==> config.mk <==
export PLATFORM = asap7
export DESIGN_NAME = ms_port_ctrl
export DESIGN_NICKNAME = d
export VERILOG_FILES = /design/src/rtl/ms_port_ctrl.sv
export SDC_FILE = /design/constraint.sdc
export NUM_CORES = 1
export LEC_CHECK = 0
export ABC_AREA = 1
export BUFFER_PORTS_ARGS = -buffer_cell BUFx2_ASAP7_75t_R
export CAP_MARGIN = 15
export CORE_MARGIN = 3
export CORE_UTILIZATION = 41
export CORNER = WC
export CTS_CLUSTER_DIAMETER = 40
export DETAILED_ROUTE_END_ITERATION = 16
export MAX_ROUTING_LAYER = M5
export PLACE_DENSITY = 0.69
export SYNTH_ARGS = -nofsm -noshare
export SYNTH_HDL_FRONTEND = slang
export SYNTH_SLANG_ARGS = --single-unit
==> constraint.sdc <==
# times in ps, capacitances in fF
create_clock -name clk_i -period 1000 [get_ports clk_i]
set_input_delay 150 -clock clk_i [delete_from_list [all_inputs] [get_ports clk_i]]
set_output_delay 150 -clock clk_i [all_outputs]
set_load 2 [all_outputs]
==> src/rtl/ms_port_ctrl.sv <==
// ============================================================================
// Module   : ms_port_ctrl
// Purpose  : Mixed-signal port controller with synchronised, optionally
//            debounced inputs, sticky edge events with a masked interrupt, and
//            double-buffered output words behind a req/ack register port.
//            Macro MS_PORT_DEBOUNCE_EN enables the per-channel debounce counters.
// Revision : 1.0 - initial release
// ============================================================================
`default_nettype none

module ms_port_ctrl #(
    parameter int N_IN    = 4,
    parameter int N_OUT   = 2,
    parameter int W       = 8,
    parameter int DEB_CNT = 3
) (
    input  logic                 clk_i,
    input  logic                 rst_i,
    input  logic [N_IN-1:0]      ms_i,
    output logic [N_OUT*W-1:0]   ms_o,
    input  logic                 reg_req_i,
    input  logic                 reg_we_i,
    input  logic [3:0]           reg_addr_i,
    input  logic [7:0]           reg_wdata_i,
    output logic [7:0]           reg_rdata_o,
    output logic                 reg_ack_o,
    output logic                 irq_o
);

    if (N_IN < 1 || N_IN > 8 || N_OUT < 1 || N_OUT > 4 || W < 1 || W > 8 ||
        DEB_CNT < 1 || DEB_CNT > 15) begin : g_bad_param
        $error("ms_port_ctrl: parameter out of range");
    end

    localparam logic [3:0] C_ADDR_LEVEL  = 4'h0;
    localparam logic [3:0] C_ADDR_EVENT  = 4'h1;
    localparam logic [3:0] C_ADDR_MASK   = 4'h2;

    logic [N_IN-1:0] r_sync1, r_sync2, r_filt, w_filt_nxt;
    logic [N_IN-1:0] r_event, r_mask, w_ev_clr;
    logic [W-1:0]    r_shadow [N_OUT];
    logic [W-1:0]    r_active [N_OUT];
    logic            r_busy, w_access, w_wr;
    logic [7:0]      w_rd;

    always_ff @(posedge clk_i or posedge rst_i) begin
        if (rst_i) begin
            r_sync1 <= '0;
            r_sync2 <= '0;
            r_filt  <= '0;
        end else begin
            r_sync1 <= ms_i;
            r_sync2 <= r_sync1;
            r_filt  <= w_filt_nxt;
        end
    end

`ifdef MS_PORT_DEBOUNCE_EN
    localparam logic [3:0] C_DEB_LAST = 4'(DEB_CNT - 1);

    logic [3:0] r_cnt     [N_IN];
    logic [3:0] w_cnt_nxt [N_IN];

    // The level flips on the cycle the count would reach DEB_CNT, so the
    // counter only ever holds 0..DEB_CNT-1.
    always_comb begin
        w_filt_nxt = r_filt;
        for (int i = 0; i < N_IN; i++) begin
            w_cnt_nxt[i] = 4'd0;
            if (r_sync2[i] != r_filt[i]) begin
                if (r_cnt[i] == C_DEB_LAST) begin
                    w_filt_nxt[i] = ~r_filt[i];
                end else begin
                    w_cnt_nxt[i] = r_cnt[i] + 4'd1;
                end
            end
        end
    end

    always_ff @(posedge clk_i or posedge rst_i) begin
        if (rst_i) begin
            for (int i = 0; i < N_IN; i++) r_cnt[i] <= 4'd0;
        end else begin
            for (int i = 0; i < N_IN; i++) r_cnt[i] <= w_cnt_nxt[i];
        end
    end
`else
    assign w_filt_nxt = r_sync2;
`endif

    // r_busy holds off re-execution until the master drops its request.
    assign w_access = reg_req_i & ~r_busy;
    assign w_wr     = w_access & reg_we_i;
    assign w_ev_clr = (w_wr && reg_addr_i == C_ADDR_EVENT) ? reg_wdata_i[N_IN-1:0] : '0;

    always_comb begin
        w_rd = 8'h00;
        case (reg_addr_i)
            C_ADDR_LEVEL: w_rd[N_IN-1:0] = r_filt;
            C_ADDR_EVENT: w_rd[N_IN-1:0] = r_event;
            C_ADDR_MASK:  w_rd[N_IN-1:0] = r_mask;
            default: begin
                for (int n = 0; n < N_OUT; n++) begin
                    if (reg_addr_i == 4'(4 + n)) w_rd[W-1:0] = r_shadow[n];
                end
            end
        endcase
    end

    always_ff @(posedge clk_i or posedge rst_i) begin
        if (rst_i) begin
            r_busy      <= 1'b0;
            reg_ack_o   <= 1'b0;
            reg_rdata_o <= 8'h00;
            r_event     <= '0;
            r_mask      <= '0;
            irq_o       <= 1'b0;
            for (int n = 0; n < N_OUT; n++) begin
                r_shadow[n] <= '0;
                r_active[n] <= '0;
            end
        end else begin
            r_busy      <= w_access | (r_busy & reg_req_i);
            reg_ack_o   <= w_access;
            reg_rdata_o <= (w_access && !reg_we_i) ? w_rd : 8'h00;
            // A new edge on the clear cycle survives the W1C.
            r_event     <= (r_event & ~w_ev_clr) | (w_filt_nxt ^ r_filt);
            irq_o       <= |(r_event & r_mask);
            if (w_wr) begin
                if (reg_addr_i == C_ADDR_MASK) r_mask <= reg_wdata_i[N_IN-1:0];
                if (reg_addr_i == 4'h3) begin
                    for (int n = 0; n < N_OUT; n++) r_active[n] <= r_shadow[n];
                end
                for (int n = 0; n < N_OUT; n++) begin
                    if (reg_addr_i == 4'(4 + n)) r_shadow[n] <= reg_wdata_i[W-1:0];
                end
            end
        end
    end

    for (genvar n = 0; n < N_OUT; n++) begin : g_out
        assign ms_o[n*W +: W] = r_active[n];
    end

endmodule

`default_nettype wire

==> asap7_excerpts/config.mk <==
# Excerpt of asap7/config.mk
# The design's config.mk overrides what is set with ?=.
export DONT_USE_CELLS          = *x1p*_ASAP7* *xp*_ASAP7*
export DONT_USE_CELLS          += SDF* ICG*
export PLACE_DENSITY ?= 0.60
export MIN_ROUTING_LAYER       ?= M2
export MIN_CLK_ROUTING_LAYER   ?= M4
export MAX_ROUTING_LAYER       ?= M7
==> asap7_excerpts/tech.lef <==
# Excerpt of asap7/lef/asap7_tech_1x_201209.lef
LAYER M1
  TYPE ROUTING ;
  DIRECTION VERTICAL ;
  PITCH 0.036 ;
  WIDTH 0.018 ;
END M1
LAYER M2
  TYPE ROUTING ;
  DIRECTION HORIZONTAL ;
  WIDTH 0.018 ;
  PITCH 0.045 0.036 ;
END M2
LAYER M3
  TYPE ROUTING ;
  DIRECTION VERTICAL ;
  PITCH 0.036 ;
  WIDTH 0.018 ;
END M3
LAYER M4
  TYPE ROUTING ;
  DIRECTION HORIZONTAL ;
  PITCH 0.048 ;
  WIDTH 0.024 ;
END M4
LAYER M5
  TYPE ROUTING ;
  DIRECTION VERTICAL ;
  PITCH 0.048 ;
  WIDTH 0.024 ;
END M5
LAYER M6
  TYPE ROUTING ;
  DIRECTION HORIZONTAL ;
  PITCH 0.064 ;
  WIDTH 0.032 ;
END M6
LAYER M7
  TYPE ROUTING ;
  DIRECTION VERTICAL ;
  PITCH 0.064 ;
  WIDTH 0.032 ;
  TYPE ROUTING ;
  DIRECTION VERTICAL ;
END M7
# Excerpt of asap7/lef/asap7sc7p5t_28_R_1x_220121a.lef
SITE asap7sc7p5t
  CLASS CORE ;
  SIZE 0.054 BY 0.270 ;
END asap7sc7p5t
==> asap7_excerpts/setRC.tcl <==
# Excerpt of asap7/setRC.tcl
# Resistance in kohm and capacitance in fF, per um of wire. Final timing uses extracted values instead.
set_layer_rc -layer M2 -resistance 4.62311E-02 -capacitance 1.84542E-01
set_layer_rc -layer M3 -resistance 3.63251E-02 -capacitance 1.53955E-01
set_layer_rc -layer M4 -resistance 2.03083E-02 -capacitance 1.89434E-01
set_layer_rc -layer M5 -resistance 1.93005E-02 -capacitance 1.71593E-01
set_layer_rc -layer M6 -resistance 1.18619E-02 -capacitance 1.76146E-01
set_layer_rc -layer M7 -resistance 1.25311E-02 -capacitance 1.47030E-01
set_wire_rc -signal -resistance 3.23151E-02 -capacitance 1.73323E-01
set_wire_rc -clock -resistance 5.13971E-02 -capacitance 1.44549E-01
==> asap7_excerpts/cells.lib <==
/* Parts of the Liberty data used for synthesis and timing (excerpt, values as in the source). It
   holds, for a selection of cell families, the type with the most instances after synthesis of the
   first run. It also covers part of the worst setup path after synthesis of the first run. Some of
   that path's arcs have their delay table, with only the index points near the path's slews and
   loads. Of an arc's conditions, only those that set its delay on the path are kept. All files have
   the units and conditions of the first. Other cells, attributes and tables are omitted. */
/* asap7/lib/NLDM/asap7sc7p5t_INVBUF_RVT_SS_nldm_220122.lib.gz */
library (asap7sc7p5t_INVBUF_RVT_SS_nldm_211120) {
  delay_model : table_lookup;
  capacitive_load_unit (1,ff);
  leakage_power_unit : "1pW";
  time_unit : "1ps";
  voltage_unit : "1V";
  input_threshold_pct_fall : 50;
  input_threshold_pct_rise : 50;
  nom_temperature : 100;
  nom_voltage : 0.63;
  output_threshold_pct_fall : 50;
  output_threshold_pct_rise : 50;
  slew_lower_threshold_pct_fall : 10;
  slew_lower_threshold_pct_rise : 10;
  slew_upper_threshold_pct_fall : 90;
  slew_upper_threshold_pct_rise : 90;
  operating_conditions (PVT_0P63V_100C) {
    process : 1;
    temperature : 100;
    voltage : 0.63;
  }
  lu_table_template (delay_template_7x7_x1) {
    variable_1 : input_net_transition;
    variable_2 : total_output_net_capacitance;
  }
  cell (BUFx12f_ASAP7_75t_R) {
    area : 0.26244;
    pin (Y) {
      direction : output;
      function : "A";
      timing () {
        related_pin : "A";
        timing_sense : positive_unate;
        timing_type : combinational;
        cell_rise (delay_template_7x7_x1) {
          index_1 ("20, 40");
          index_2 ("5.76, 11.52, 23.04");
          values ( \
            "26.4584, 30.3715, 37.3318", \
            "32.95, 36.8993, 43.8158" \
          );
        }
      }
    }
    pin (A) {
      direction : input;
      capacitance : 2.17579;
    }
  }
  cell (INVx1_ASAP7_75t_R) {
    area : 0.04374;
    leakage_power () {
      value : 707.158;
    }
    pin (Y) {
      direction : output;
      function : "!A";
      timing () {
        related_pin : "A";
        timing_sense : negative_unate;
        timing_type : combinational;
        cell_fall (delay_template_7x7_x1) {
          index_1 ("5, 10");
          index_2 ("0.72, 1.44");
          values ( \
            "8.10077, 11.6397", \
            "10.0385, 13.475" \
          );
        }
      }
    }
    pin (A) {
      direction : input;
      capacitance : 0.578766;
    }
  }
}
/* asap7/lib/NLDM/asap7sc7p5t_OA_RVT_SS_nldm_211120.lib.gz */
library (asap7sc7p5t_OA_RVT_SS_nldm_211120) {
  lu_table_template (delay_template_7x7_x1) {
    variable_1 : input_net_transition;
    variable_2 : total_output_net_capacitance;
  }
  cell (OAI21x1_ASAP7_75t_R) {
    area : 0.11664;
    leakage_power () {
      value : 1909.21;
    }
    pin (Y) {
      direction : output;
      function : "(!A1 * !A2) + (!B)";
      timing () {
        related_pin : "B";
        timing_sense : negative_unate;
        timing_type : combinational;
        when : "(!A1 * A2)";
        cell_rise (delay_template_7x7_x1) {
          index_1 ("10, 20");
          index_2 ("0.72, 1.44");
          values ( \
            "10.0021, 12.4443", \
            "13.127, 16.0985" \
          );
        }
      }
    }
    pin (A1) {
      direction : input;
      capacitance : 1.02824;
    }
    pin (A2) {
      direction : input;
      capacitance : 0.874367;
    }
    pin (B) {
      direction : input;
      capacitance : 1.16756;
    }
  }
}
/* asap7/lib/NLDM/asap7sc7p5t_SEQ_RVT_SS_nldm_220123.lib */
library (asap7sc7p5t_SEQ_RVT_SS_nldm_220123) {
  cell (DFFASRHQNx1_ASAP7_75t_R) {
    area : 0.37908;
    leakage_power () {
      value : 4004.39;
    }
    pin (QN) {
      direction : output;
      function : "IQN";
    }
    pin (CLK) {
      direction : input;
      capacitance : 0.433982;
    }
    pin (D) {
      direction : input;
      capacitance : 0.527811;
    }
    pin (RESETN) {
      direction : input;
      capacitance : 0.704025;
    }
    pin (SETN) {
      direction : input;
      capacitance : 1.02641;
    }
    ff (IQN,IQNN) {
      clear : "!SETN";
      clocked_on : "CLK";
      next_state : "!D";
      preset : "!RESETN";
    }
  }
}
/* asap7/lib/NLDM/asap7sc7p5t_SIMPLE_RVT_SS_nldm_211120.lib.gz */
library (asap7sc7p5t_SIMPLE_RVT_SS_nldm_211120) {
  lu_table_template (delay_template_7x7_x1) {
    variable_1 : input_net_transition;
    variable_2 : total_output_net_capacitance;
  }
  cell (AND2x4_ASAP7_75t_R) {
    area : 0.1458;
    pin (Y) {
      direction : output;
      function : "(A * B)";
      timing () {
        related_pin : "B";
        timing_sense : positive_unate;
        timing_type : combinational;
        cell_rise (delay_template_7x7_x1) {
          index_1 ("10, 20");
          index_2 ("2.88, 5.76, 11.52, 23.04");
          values ( \
            "28.371, 33.9928, 43.9533, 62.8167", \
            "31.7077, 37.3114, 47.2811, 66.1384" \
          );
        }
      }
    }
    pin (A) {
      direction : input;
      capacitance : 0.952813;
    }
    pin (B) {
      direction : input;
      capacitance : 0.914873;
    }
  }
  cell (NAND2x1_ASAP7_75t_R) {
    area : 0.08748;
    leakage_power () {
      value : 1019.9;
    }
    pin (Y) {
      direction : output;
      function : "(!A) + (!B)";
    }
    pin (A) {
      direction : input;
      capacitance : 0.924899;
    }
    pin (B) {
      direction : input;
      capacitance : 0.924444;
    }
  }
  cell (NAND2x2_ASAP7_75t_R) {
    area : 0.1458;
    pin (Y) {
      direction : output;
      function : "(!A) + (!B)";
      timing () {
        related_pin : "B";
        timing_sense : negative_unate;
        timing_type : combinational;
        cell_fall (delay_template_7x7_x1) {
          index_1 ("20, 40, 80");
          index_2 ("1.44, 2.88");
          values ( \
            "13.8464, 17.4987", \
            "17.7914, 22.8616", \
            "22.7876, 29.7979" \
          );
        }
      }
    }
    pin (A) {
      direction : input;
      capacitance : 1.79122;
    }
    pin (B) {
      direction : input;
      capacitance : 1.91095;
    }
  }
  cell (NOR2x1_ASAP7_75t_R) {
    area : 0.08748;
    leakage_power () {
      value : 1352.53;
    }
    pin (Y) {
      direction : output;
      function : "(!A * !B)";
      timing () {
        related_pin : "B";
        timing_sense : negative_unate;
        timing_type : combinational;
        cell_rise (delay_template_7x7_x1) {
          index_1 ("10, 20");
          index_2 ("0.72, 1.44");
          values ( \
            "13.4956, 18.2622", \
            "16.5138, 21.2471" \
          );
        }
      }
    }
    pin (A) {
      direction : input;
      capacitance : 0.940205;
    }
    pin (B) {
      direction : input;
      capacitance : 0.955654;
    }
  }
}
Use of the excerpt's cells after synthesis of the first run
Cells by type
  INVx1: count 66, area 2.887 um2
  DFFASRHQNx1: count 63, area 23.882 um2
  NAND2x1: count 51, area 4.461 um2
  OAI21x1: count 40, area 4.666 um2
  NOR2x1: count 14, area 1.225 um2
  NAND2x2: count 4, area 0.583 um2
  BUFx12f: count 3, area 0.787 um2
  AND2x4: count 3, area 0.437 um2
  types not in the excerpt (14): count 40, area 5.045 um2
  all cells: count 284, area 43.973 um2

Worst setup path after synthesis of the first run, arc by arc
OpenSTA, ideal clock, no wires.
Launch
  path type: input -> register
  input arrival: 150.0 ps
Arcs
  INVx1: pins A -> Y, edge in and out rise -> fall, input transition 0.0 ps, fanout 1, load 0.95 fF, arc delay 7.3 ps
  NOR2x1: pins B -> Y, edge in and out fall -> rise, input transition 11.5 ps, fanout 2, load 1.40 fF, arc delay 18.5 ps
  AND2x2: pins B -> Y, edge in and out rise -> rise, input transition 27.1 ps, fanout 1, load 2.18 fF, arc delay 38.0 ps
  BUFx12f: pins A -> Y, edge in and out rise -> rise, input transition 23.7 ps, fanout 9, load 8.56 fF, arc delay 29.6 ps
  AND2x4: pins B -> Y, edge in and out rise -> rise, input transition 17.6 ps, fanout 7, load 7.72 fF, arc delay 39.9 ps
  BUFx12f: pins A -> Y, edge in and out rise -> rise, input transition 34.7 ps, fanout 10, load 10.82 fF, arc delay 34.7 ps
  NAND2x2: pins B -> Y, edge in and out rise -> fall, input transition 20.7 ps, fanout 1, load 1.17 fF, arc delay 13.3 ps
  OAI21x1: pins B -> Y, edge in and out fall -> rise, input transition 13.3 ps, fanout 1, load 0.53 fF, arc delay 10.3 ps
End of the path
  arrival: 341.6 ps
  data required time: 960.8 ps
  path slack: 619.2 ps

==> results by group, run 1 <==
Run status
  • Run status: complete, no violations

Routing
  • Antenna Nets Post-Route: 0
  • First-iteration detailed-routing DRC count: 48
  • DR WL/cell: 1.68 um
  • DRT Pass-1 Iters: 2
  • Drc violations: 0
  • Via count: 2595
  • M4 routed WL: 85 um
  • Vias per cell: 5.46
  • DRT M2 WL: 283 um
  • Routed wl M3: 381 um
  • Routed WL: 799 um

Layout
  • Cell area after layout: 52.7 um^2
  • Layout area overhead: 19.9%
  • Commonest non-fill, non-tap cells in the layout: INVx1, DFFASRHQNx1, TIEHIx1, BUFx2, NAND2x1
  • N_diodes: 0
  • Final core utilization: 51.2%
  • Nets@finish: 416
  • Commonest non-fill, non-tap cell in the layout: INVx1
  • Fillers: 552
  • Proportion of layout cells with a drive suffix above 1: 19.7%

Critical path
  • Critical Path RT: 1081 ps
  • Critical path peak fanout: 32
  • Crit. End Element: register
  • Crit path DAT: 567 ps
  • Worst setup SP type: primary input
  • Critical path type: primary input to register

Placement
  • Number of port buffers: 45
  • GPL Wtd Cong: 0.571
  • Place WS: 420 ps
  • Final HPWL DP: 621 um
  • Placed Instance Area: 51.1 um^2

Synth
  • Yosys cell types: 22
  • Top-area cell type share of the netlist area: 54.3%
  • Flops & latches, synth: 63
  • Synthesized area: 44.0 um^2
  • Register area share after synthesis: 54.3%
  • Synth warn: 1
  • Syn avg cell area: 0.155 um^2
  • Yosys top cell by area: DFFASRHQNx1
  • Main area contributors after synthesis: DFFASRHQNx1, OAI21x1, NAND2x1, INVx1, NAND3x1
  • Mapped Cells: 284

Clock network
  • CTS resizes: 0
  • # H-tree levels: 3
  • Post-CTS Setup Repair Bufs: 0
  • Clock Latency Late Sink: 96 ps
  • Root buf cell: BUFx2
  • Clk sinks: 63
  • Hold-fix buffers, CTS: 0
  • Worst-path clk slew: 48 ps
  • CTS tree: done
  • Total CTS buffers: 9
  • Max clock buf depth: 2

Timing
  • Fin crit period: 486 ps
  • Worst-Margin Slew: 257 ps
  • F_max: 2060 MHz
  • Final Hold Vio Count: 0
  • Setup TNS: 0 ps
  • Setup ws final: 514 ps
  • Clock skew after layout: 8.25 ps
  • Slew headroom: 19.7%
  • Fin crit share: 48.6%
  • Setup-failing EPs final: 0
  • Max-slew violations: 0
  • RSZ-0062 raised after global routing: no

Pwr
  • Tot Pwr: 131 uW
  • Static leakage: 456 nW
  • P per Cell Area: 2480 nW/um^2
  • Maximum VDD drop: 0.959 mV

Global route
  • Vias in the first global route: 2501
  • First-pass GRT wire length: 1300 um
  • All-Layer GR Usage: 5.03%
  • Congestion Overflow GR: 0
  • Largest net degree at the start of global routing: 34

Floorplanning
  • Num rows: 37
  • Die footprint: 268 um^2
  • Die Ht: 16.4 um
  • Initial Utilization: 42.7%
  • Die width: 16.4 um
  • IO Pins: 46
  • Core area: 103 um^2

Flow run
  • Max-cap violation count: 0

Hold path
  • Hold crit path type: primary input to register
cell usage after synthesis, drive strengths merged:
library cell,instances
XNOR2,4
OAI21,40
AND3,2
AND2,5
AOI21,8
DFFASRHQN,63
BUF,8
AOI22,4
NAND2,55
OR3,1
NOR2,15
AO22,1
NAND3,10
INV,67
TIEHI,1
power by group:
group	leakage [nW]	internal (mW)	switching (mW)
registers	150	0.0560	0.00523
clock network	27.5	0.0213	0.0202
logic	278	0.0108	0.0168
total	456	0.0881	0.0423
registers in the layout (all words and copies together) (netlist names):
register,cells
ms_o,16
r_shadow,16
reg_rdata_o,8
r_event,4
r_filt,4
r_mask,4
r_sync1,4
r_sync2,4
irq_o,1
r_busy,1
reg_ack_o,1
cell families after synthesis:
logic type | Yosys count | share of synthesized area (%)
and+or+nand+nor | 88 | 20.2
buffers and inverters | 75 | 9.55
DFF | 63 | 54.3
AOI/OAI and AO/OA | 53 | 14.4
xor gates and xnor gates | 4 | 1.46
other | 1 | 0.0995
final cells by class:
cell class / instances / area, um^2 / area share (%)
repair buffers: 47 / 3.43 / 6.50
tie cells: 63 / 2.76 / 5.23
inverters: 67 / 2.99 / 5.67
flip-flops and latches: 63 / 23.9 / 45.3
clock inverters: 1 / 0.0729 / 0.138
clock buffers: 15 / 1.59 / 3.01
well taps: 74 / 2.16 / 4.09
multi-input cells: 145 / 15.8 / 30.1
per-layer routing:
layer,part of all wire [%],global-route usage [%]
M7,0,-
M6,0,-
M5,6.1,1.71
M4,11,2.33
M3,48,7.46
M2,35,7.49
through the flow:
stage | instances | hold slack (ps)
final | 475 | 47.4
after global routing | 475 | 33.1
after CTS | 475 | 44.4
after detailed placement | 459 | 68.6
after global placement | 459 | 67.6
after floorplan | 346 | 67.2
path summary, 6_finish.rpt:
path / startpoint / endpoint / slack [ps] / cells after the start
max reg2reg: r_busy / ms_o[7] / 570 / 5
min in group asynchronous: rst_i / ms_o[1] / 80 / 2
max: reg_addr_i[2] / ms_o[7] / 514 / 7
min: ms_i[0] / r_sync1[0] / 47 / 1
max in group asynchronous: rst_i / reg_ack_o / 728 / 3
min reg2reg: r_sync1[2] / r_sync2[2] / 61 / 1
worst max-delay path, stage by stage:
cell and delay, ps:
BUFx2 27, NOR2x1 103, AND3x1 74, NAND2x1 14
BUFx2 105, NAND2x1 54, OAI21x1 25
No activity file was read; power rests on OpenSTA's default activity.
==> run 2: changes to the inputs <==
- ABC_AREA: 1 -> 0
- PLACE_DENSITY: 0.69 -> 0.71
- clock period: 1000 -> 400 ps (I/O delays scaled with it)
==> run 2 against run 1 <==
Net effect:
- register-to-register slack lost 530 ps
- critical endpoint is now r_shadow[8]
- largest power group unchanged
- non-clock buffer count grew 25
- clock power grew 120%
- sequential power grew 140%
- first-iteration DRC count grew 71%
- count of clock-buffer cells in the layout shrank 4
- combinational power grew 130%
- die area shrank 4.5%
- via count grew 0.39%
- highest routed layer unchanged
- cell count shrank 0.63%
==> results by group, run 2 <==
Timing
  • Clock skew after layout: 9.72 ps
  • Setup TNS: 0 ps
  • Final Hold Vio Count: 0
  • Slew headroom: 55.0%
  • Hold slack: 10.0 ps
  • Worst-Margin Slew: 144 ps
  • Setup ws final: 42.5 ps
  • Fin crit share: 89.4%
  • F_max: 2800 MHz
  • Setup-failing EPs final: 0
  • Fin crit period: 358 ps
  • RSZ-0062 raised after global routing: no
  • Max-slew violations: 0

Synth
  • Synthesized area: 40.9 um^2
  • Syn avg cell area: 0.157 um^2
  • Top-area cell type share of the netlist area: 58.4%
  • Top cells by count, synth: DFFASRHQNx1, INVx1, NAND2x1, OA21x2, AND2x2
  • Register area share after synthesis: 58.4%
  • Yosys top cell by area: DFFASRHQNx1
  • Flops & latches, synth: 63
  • Dominant synthesized flop cell: DFFASRHQNx1
  • Mapped Cells: 261
  • Main area contributors after synthesis: DFFASRHQNx1, OA21x2, NAND2x1, INVx1, AND2x2
  • Yosys cell types: 26
  • Synth warn: 1
  • Top-count cell post-synth: DFFASRHQNx1
  • Async S/R FF share, synth: 100%

Floorplanning
  • Initial Utilization: 42.3%
  • Die Ht: 16.0 um
  • Die width: 16.0 um
  • Core area: 96.6 um^2
  • Num rows: 36
  • IO Pins: 46
  • Die footprint: 256 um^2

Pwr
  • P per Cell Area: 5890 nW/um^2
  • Static leakage: 474 nW
  • Maximum VDD drop: 1.62 mV

Clock network
  • # H-tree levels: 3
  • Worst-path clk slew: 49 ps
  • Clock Latency Late Sink: 95 ps
  • Clk sinks: 63
  • Total CTS buffers: 9
  • Root buf cell: BUFx2
  • Max clock buf depth: 2
  • Hold-fix buffers, CTS: 19
  • CTS tree: done
  • Post-CTS Setup Repair Bufs: 0
  • CTS resizes: 0

Routing
  • Vias per cell: 5.52
  • First-iteration detailed-routing DRC count: 82
  • Via count: 2605
  • Routed WL: 774 um
  • Routed wl M3: 356 um
  • M4 routed WL: 68 um
  • DRT M2 WL: 298 um
  • Drc violations: 0
  • Antenna Nets Post-Route: 0
  • DR WL/cell: 1.64 um
  • DRT Pass-1 Iters: 4

Layout
  • N_diodes: 0
  • Proportion of layout cells with a drive suffix above 1: 37.8%
  • Nets@finish: 416
  • Storage element area: 23.9 um^2
  • Commonest non-fill, non-tap cells in the layout: BUFx2, DFFASRHQNx1, TIEHIx1, INVx1, NAND2x1
  • Area of the multi-input gates: 13.6 um^2
  • Commonest non-fill, non-tap cell in the layout: BUFx2
  • Layout area overhead: 25.7%
  • Cell area after layout: 51.4 um^2
  • Fillers: 555

Critical path
  • Critical path type: register to register
  • Crit path DAT: 424 ps
  • Register-to-register setup slack: 42 ps
  • RR Startpoint: r_busy
  • Crit path capture: r_shadow[8]
  • Critical path peak fanout: 16
  • Worst R2R Path Depth: 5
  • Reg-to-reg endpoint: r_shadow[8]
  • Worst setup SP type: register
  • Crit. End Element: register
  • Critical Path RT: 467 ps
  • Critical Path Start: r_busy

Run status
  • Run status: complete, no violations

Global route
  • All-Layer GR Usage: 4.80%
  • Vias in the first global route: 2488
  • Congestion Overflow GR: 0
  • Largest net degree at the start of global routing: 34
  • First-pass GRT wire length: 1230 um

Hold path
  • Hold crit path type: primary input to register

Placement
  • Number of port buffers: 45
  • Place WS: 52.2 ps
  • GPL Wtd Cong: 0.657
  • Placed Instance Area: 48.4 um^2
  • Final HPWL DP: 592 um

Flow run
  • Max-cap violation count: 0
-- run 2: cell count changes in the layout (fill, tap and decap cells not counted), sizes merged, moves of 8 or more --
cell / delta
OA21: +42
OAI21: -40
BUF: +21
INV: -13
NOR2: -11
NAND3: -9
AOI21: -8
NAND2: -8
-- run 2: cell type report --
type	instances	share of cell area, %
multi-input cells	136	26.4
tie cells	63	5.36
repair buffers	72	10.6
flip-flops and latches	63	46.5
clock inverters	4	0.652
clock buffers	11	2.07
well taps	72	4.08
inverters	51	4.42
-- run 2: kinds of logic (layout without fill, tap and decap cells) --
logic type / after synthesis / after routing / share of synthesized area [%]
AO/OA/AOI/OAI: 62 / 62 / 16.1
XOR/XNOR: 4 / 4 / 1.57
buffers and inverters: 61 / 138 / 8.31
flip-flops: 63 / 63 / 58.4
other: 1 / 63 / 0.107
AND/OR/NAND/NOR: 70 / 70 / 15.5
-- run 2: worst min-delay path by stage --
| stage | end | cells past startpoint | slack [ps] | from |
|---|---|---|---|---|
| finish | r_sync1[0] | 3 | 10 | ms_i[0] |
| global route | r_sync1[0] | 3 | 1 | ms_i[0] |
| CTS | r_sync1[2] | 3 | 4 | ms_i[2] |
| detailed placement | r_sync1[2] | 1 | 67 | ms_i[2] |
| global placement | r_sync1[3] | 1 | 67 | ms_i[3] |
| floorplan | r_busy | 0 | 41 | reg_req_i |
-- run 2: metrics by stage --
stage	total power [mW]	util, %	instances
6_report	0.303	53.2	472
5_1_grt	0.315	53.2	472
4_1_cts	0.305	53.0	469
3_5_place_dp	0.213	50.1	435
3_3_place_gp	0.213	50.1	435
2_1_floorplan	0.195	-	323
-- run 2: critical path: stages (launching register included) --
cell,delay [ps]
DFFASRHQNx1,108
NAND3x1,28
OR5x1,75
BUFx3,52
NAND2x1,27
OA21x2,35
-- run 2: where the power goes --
part	internal [mW]	total, mW	switching (mW)
Sequential	0.138	0.148	0.0103
Combinational	0.0323	0.0632	0.0306
Clock	0.0380	0.0916	0.0536
Total	0.208	0.303	0.0945
-- run 2: metal layers --
layer	vias to the layer above	share of wire, %	global-route usage (%)
M1	1027	-	-
M2	1410	39	7.58
M3	132	46	6.78
M4	36	8.8	1.83
M5	0	6.5	2.01
M6	0	0	-
M7	-	0	-
==> run 3: changes to the inputs <==
- CORE_ASPECT_RATIO: unset -> 0.8
==> run 3 against run 2 <==
Net effect:
- critical path type unchanged
- final area shrank 0.77%
- total power grew 7.5%
- combinational power shrank 1%
- clock power grew 24%
- maximum frequency shrank 2.7%
- highest routed layer unchanged
- sequential power is essentially flat
==> results by group, run 3 (synthesis results as in run 2) <==
Clock network
  • Clk sinks: 63
  • Clock Latency Late Sink: 90 ps
  • # H-tree levels: 3
  • CTS tree: done
  • Total CTS buffers: 9
  • Worst-path clk slew: 31 ps
  • Max clock buf depth: 2
  • Post-CTS Setup Repair Bufs: 0
  • Root buf cell: BUFx4
  • Hold-fix buffers, CTS: 9
  • CTS resizes: 0

Routing
  • DRT Pass-1 Iters: 4
  • DR WL/cell: 1.75 um
  • Routed WL: 800 um
  • Drc violations: 0
  • Vias per cell: 5.68
  • Antenna Nets Post-Route: 0
  • Via count: 2598
  • First-iteration detailed-routing DRC count: 54

Layout
  • Fillers: 496
  • N_diodes: 0
  • Final std cells w/o fill: 457
  • Cell area after layout: 51.0 um^2
  • Nets@finish: 408
  • Storage element area: 23.9 um^2
  • Area of the multi-input gates: 13.6 um^2
  • Final core utilization: 53.1%
  • Commonest non-fill, non-tap cells in the layout: DFFASRHQNx1, TIEHIx1, BUFx2, INVx1, NAND2x1
  • Proportion of layout cells with a drive suffix above 1: 36.6%
  • Layout area overhead: 24.7%

Floorplanning
  • Die width: 17.2 um
  • Num rows: 32
  • Initial Utilization: 42.6%
  • Core area: 96.1 um^2
  • IO Pins: 46
  • Die footprint: 256 um^2
  • Die Ht: 14.9 um

Critical path
  • Crit path DAT: 429 ps
  • Slowest stage delay, CP: 103 ps
  • Worst setup SP type: register
  • Crit-path cells: NAND3x1, OR5x1, BUFx2, NAND2x1, OA21x2
  • Critical path type: register to register
  • Critical Path Slowest Stage Cell: DFFASRHQNx1
  • Register-to-register setup slack: 32 ps
  • Critical Path RT: 462 ps
  • Crit. End Element: register
  • Worst R2R Path Depth: 5
  • Reg-to-reg endpoint: r_shadow[14]
  • Crit path capture: r_shadow[14]
  • Critical Path Start: r_busy
  • Critical path peak fanout: 16
  • RR Startpoint: r_busy

Global route
  • Vias in the first global route: 2440
  • Congestion Overflow GR: 0
  • All-Layer GR Usage: 5.02%
  • First-pass GRT wire length: 1270 um
  • Largest net degree at the start of global routing: 39

Placement
  • Placed Instance Area: 48.1 um^2
  • Number of port buffers: 45
  • Final HPWL DP: 608 um
  • DP Cell Count: 427
  • GPL Wtd Cong: 0.604

Timing
  • Hold slack: 5.84 ps
  • Final Hold Vio Count: 0
  • Setup TNS: 0 ps
  • Max-slew violations: 0
  • RSZ-0062 raised after global routing: no
  • Slew headroom: 41.7%
  • Clock skew after layout: 5.37 ps
  • Fin crit period: 368 ps
  • Worst-Margin Slew: 186 ps
  • Fin crit share: 91.9%
  • F_max: 2720 MHz
  • Setup-failing EPs final: 0

Pwr
  • Maximum VDD drop: 2.95 mV
  • P per Cell Area: 6380 nW/um^2
  • Static leakage: 475 nW

Flow run
  • Max-cap violation count: 0

Run status
  • Run status: complete, no violations

Hold path
  • Hold crit path type: primary input to async pin
-- run 3: power by group --
group	switching, mW	internal (mW)	total [mW]
Sequential	0.0105	0.138	0.149
Combinational	0.0305	0.0315	0.0623
Clock	0.0533	0.0610	0.114
-- run 3: worst max-delay path: cells and delay by family (launching register included) --
family                 cells  cell delay [ps]
AND/OR/NAND/NOR            3              134
buffers and inverters      1               64
flip-flops                 1              103
AO/OA/AOI/OAI              1               35
-- run 3: worst min-delay path by stage --
stage | startpoint | endpoint | slack (ps) | cells past startpoint
after detailed placement | ms_i[1] | r_sync1[1] | 67 | 1
after global placement | ms_i[1] | r_sync1[1] | 67 | 1
final | rst_i | ms_o[14] | 6 | 2
after global routing | reg_wdata_i[0] | r_shadow[0] | 3 | 2
after CTS | reg_wdata_i[4] | r_shadow[12] | 0.5 | 2
after floorplan | reg_req_i | r_busy | 41 | 0
-- run 3: cell type report --
class	instances	share of cell area (%)
Clock inverter	3	0.514
Inverter	51	4.46
Multi-Input combinational cell	136	26.6
Tap cell	64	3.66
Clock buffer	13	3.14
Sequential cell	63	46.8
Timing Repair Buffer	64	9.40
Tie cell	63	5.40
-- run 3: per-layer routing --
layer	routed length (um)	vias up	global-route usage [%]
M7	0	-	-
M6	0	0	-
M5	50	0	1.76
M4	92	46	2.48
M3	346	128	6.61
M2	311	1412	8.27
M1	-	1012	-
-- run 3: through the flow --
stage	setup WS (ps)	total power, mW
after global routing	21.6	0.337
final	32.5	0.326
after floorplan	55.1	0.195
after CTS	34.2	0.328
after global placement	44.3	0.213
after detailed placement	38.8	0.214
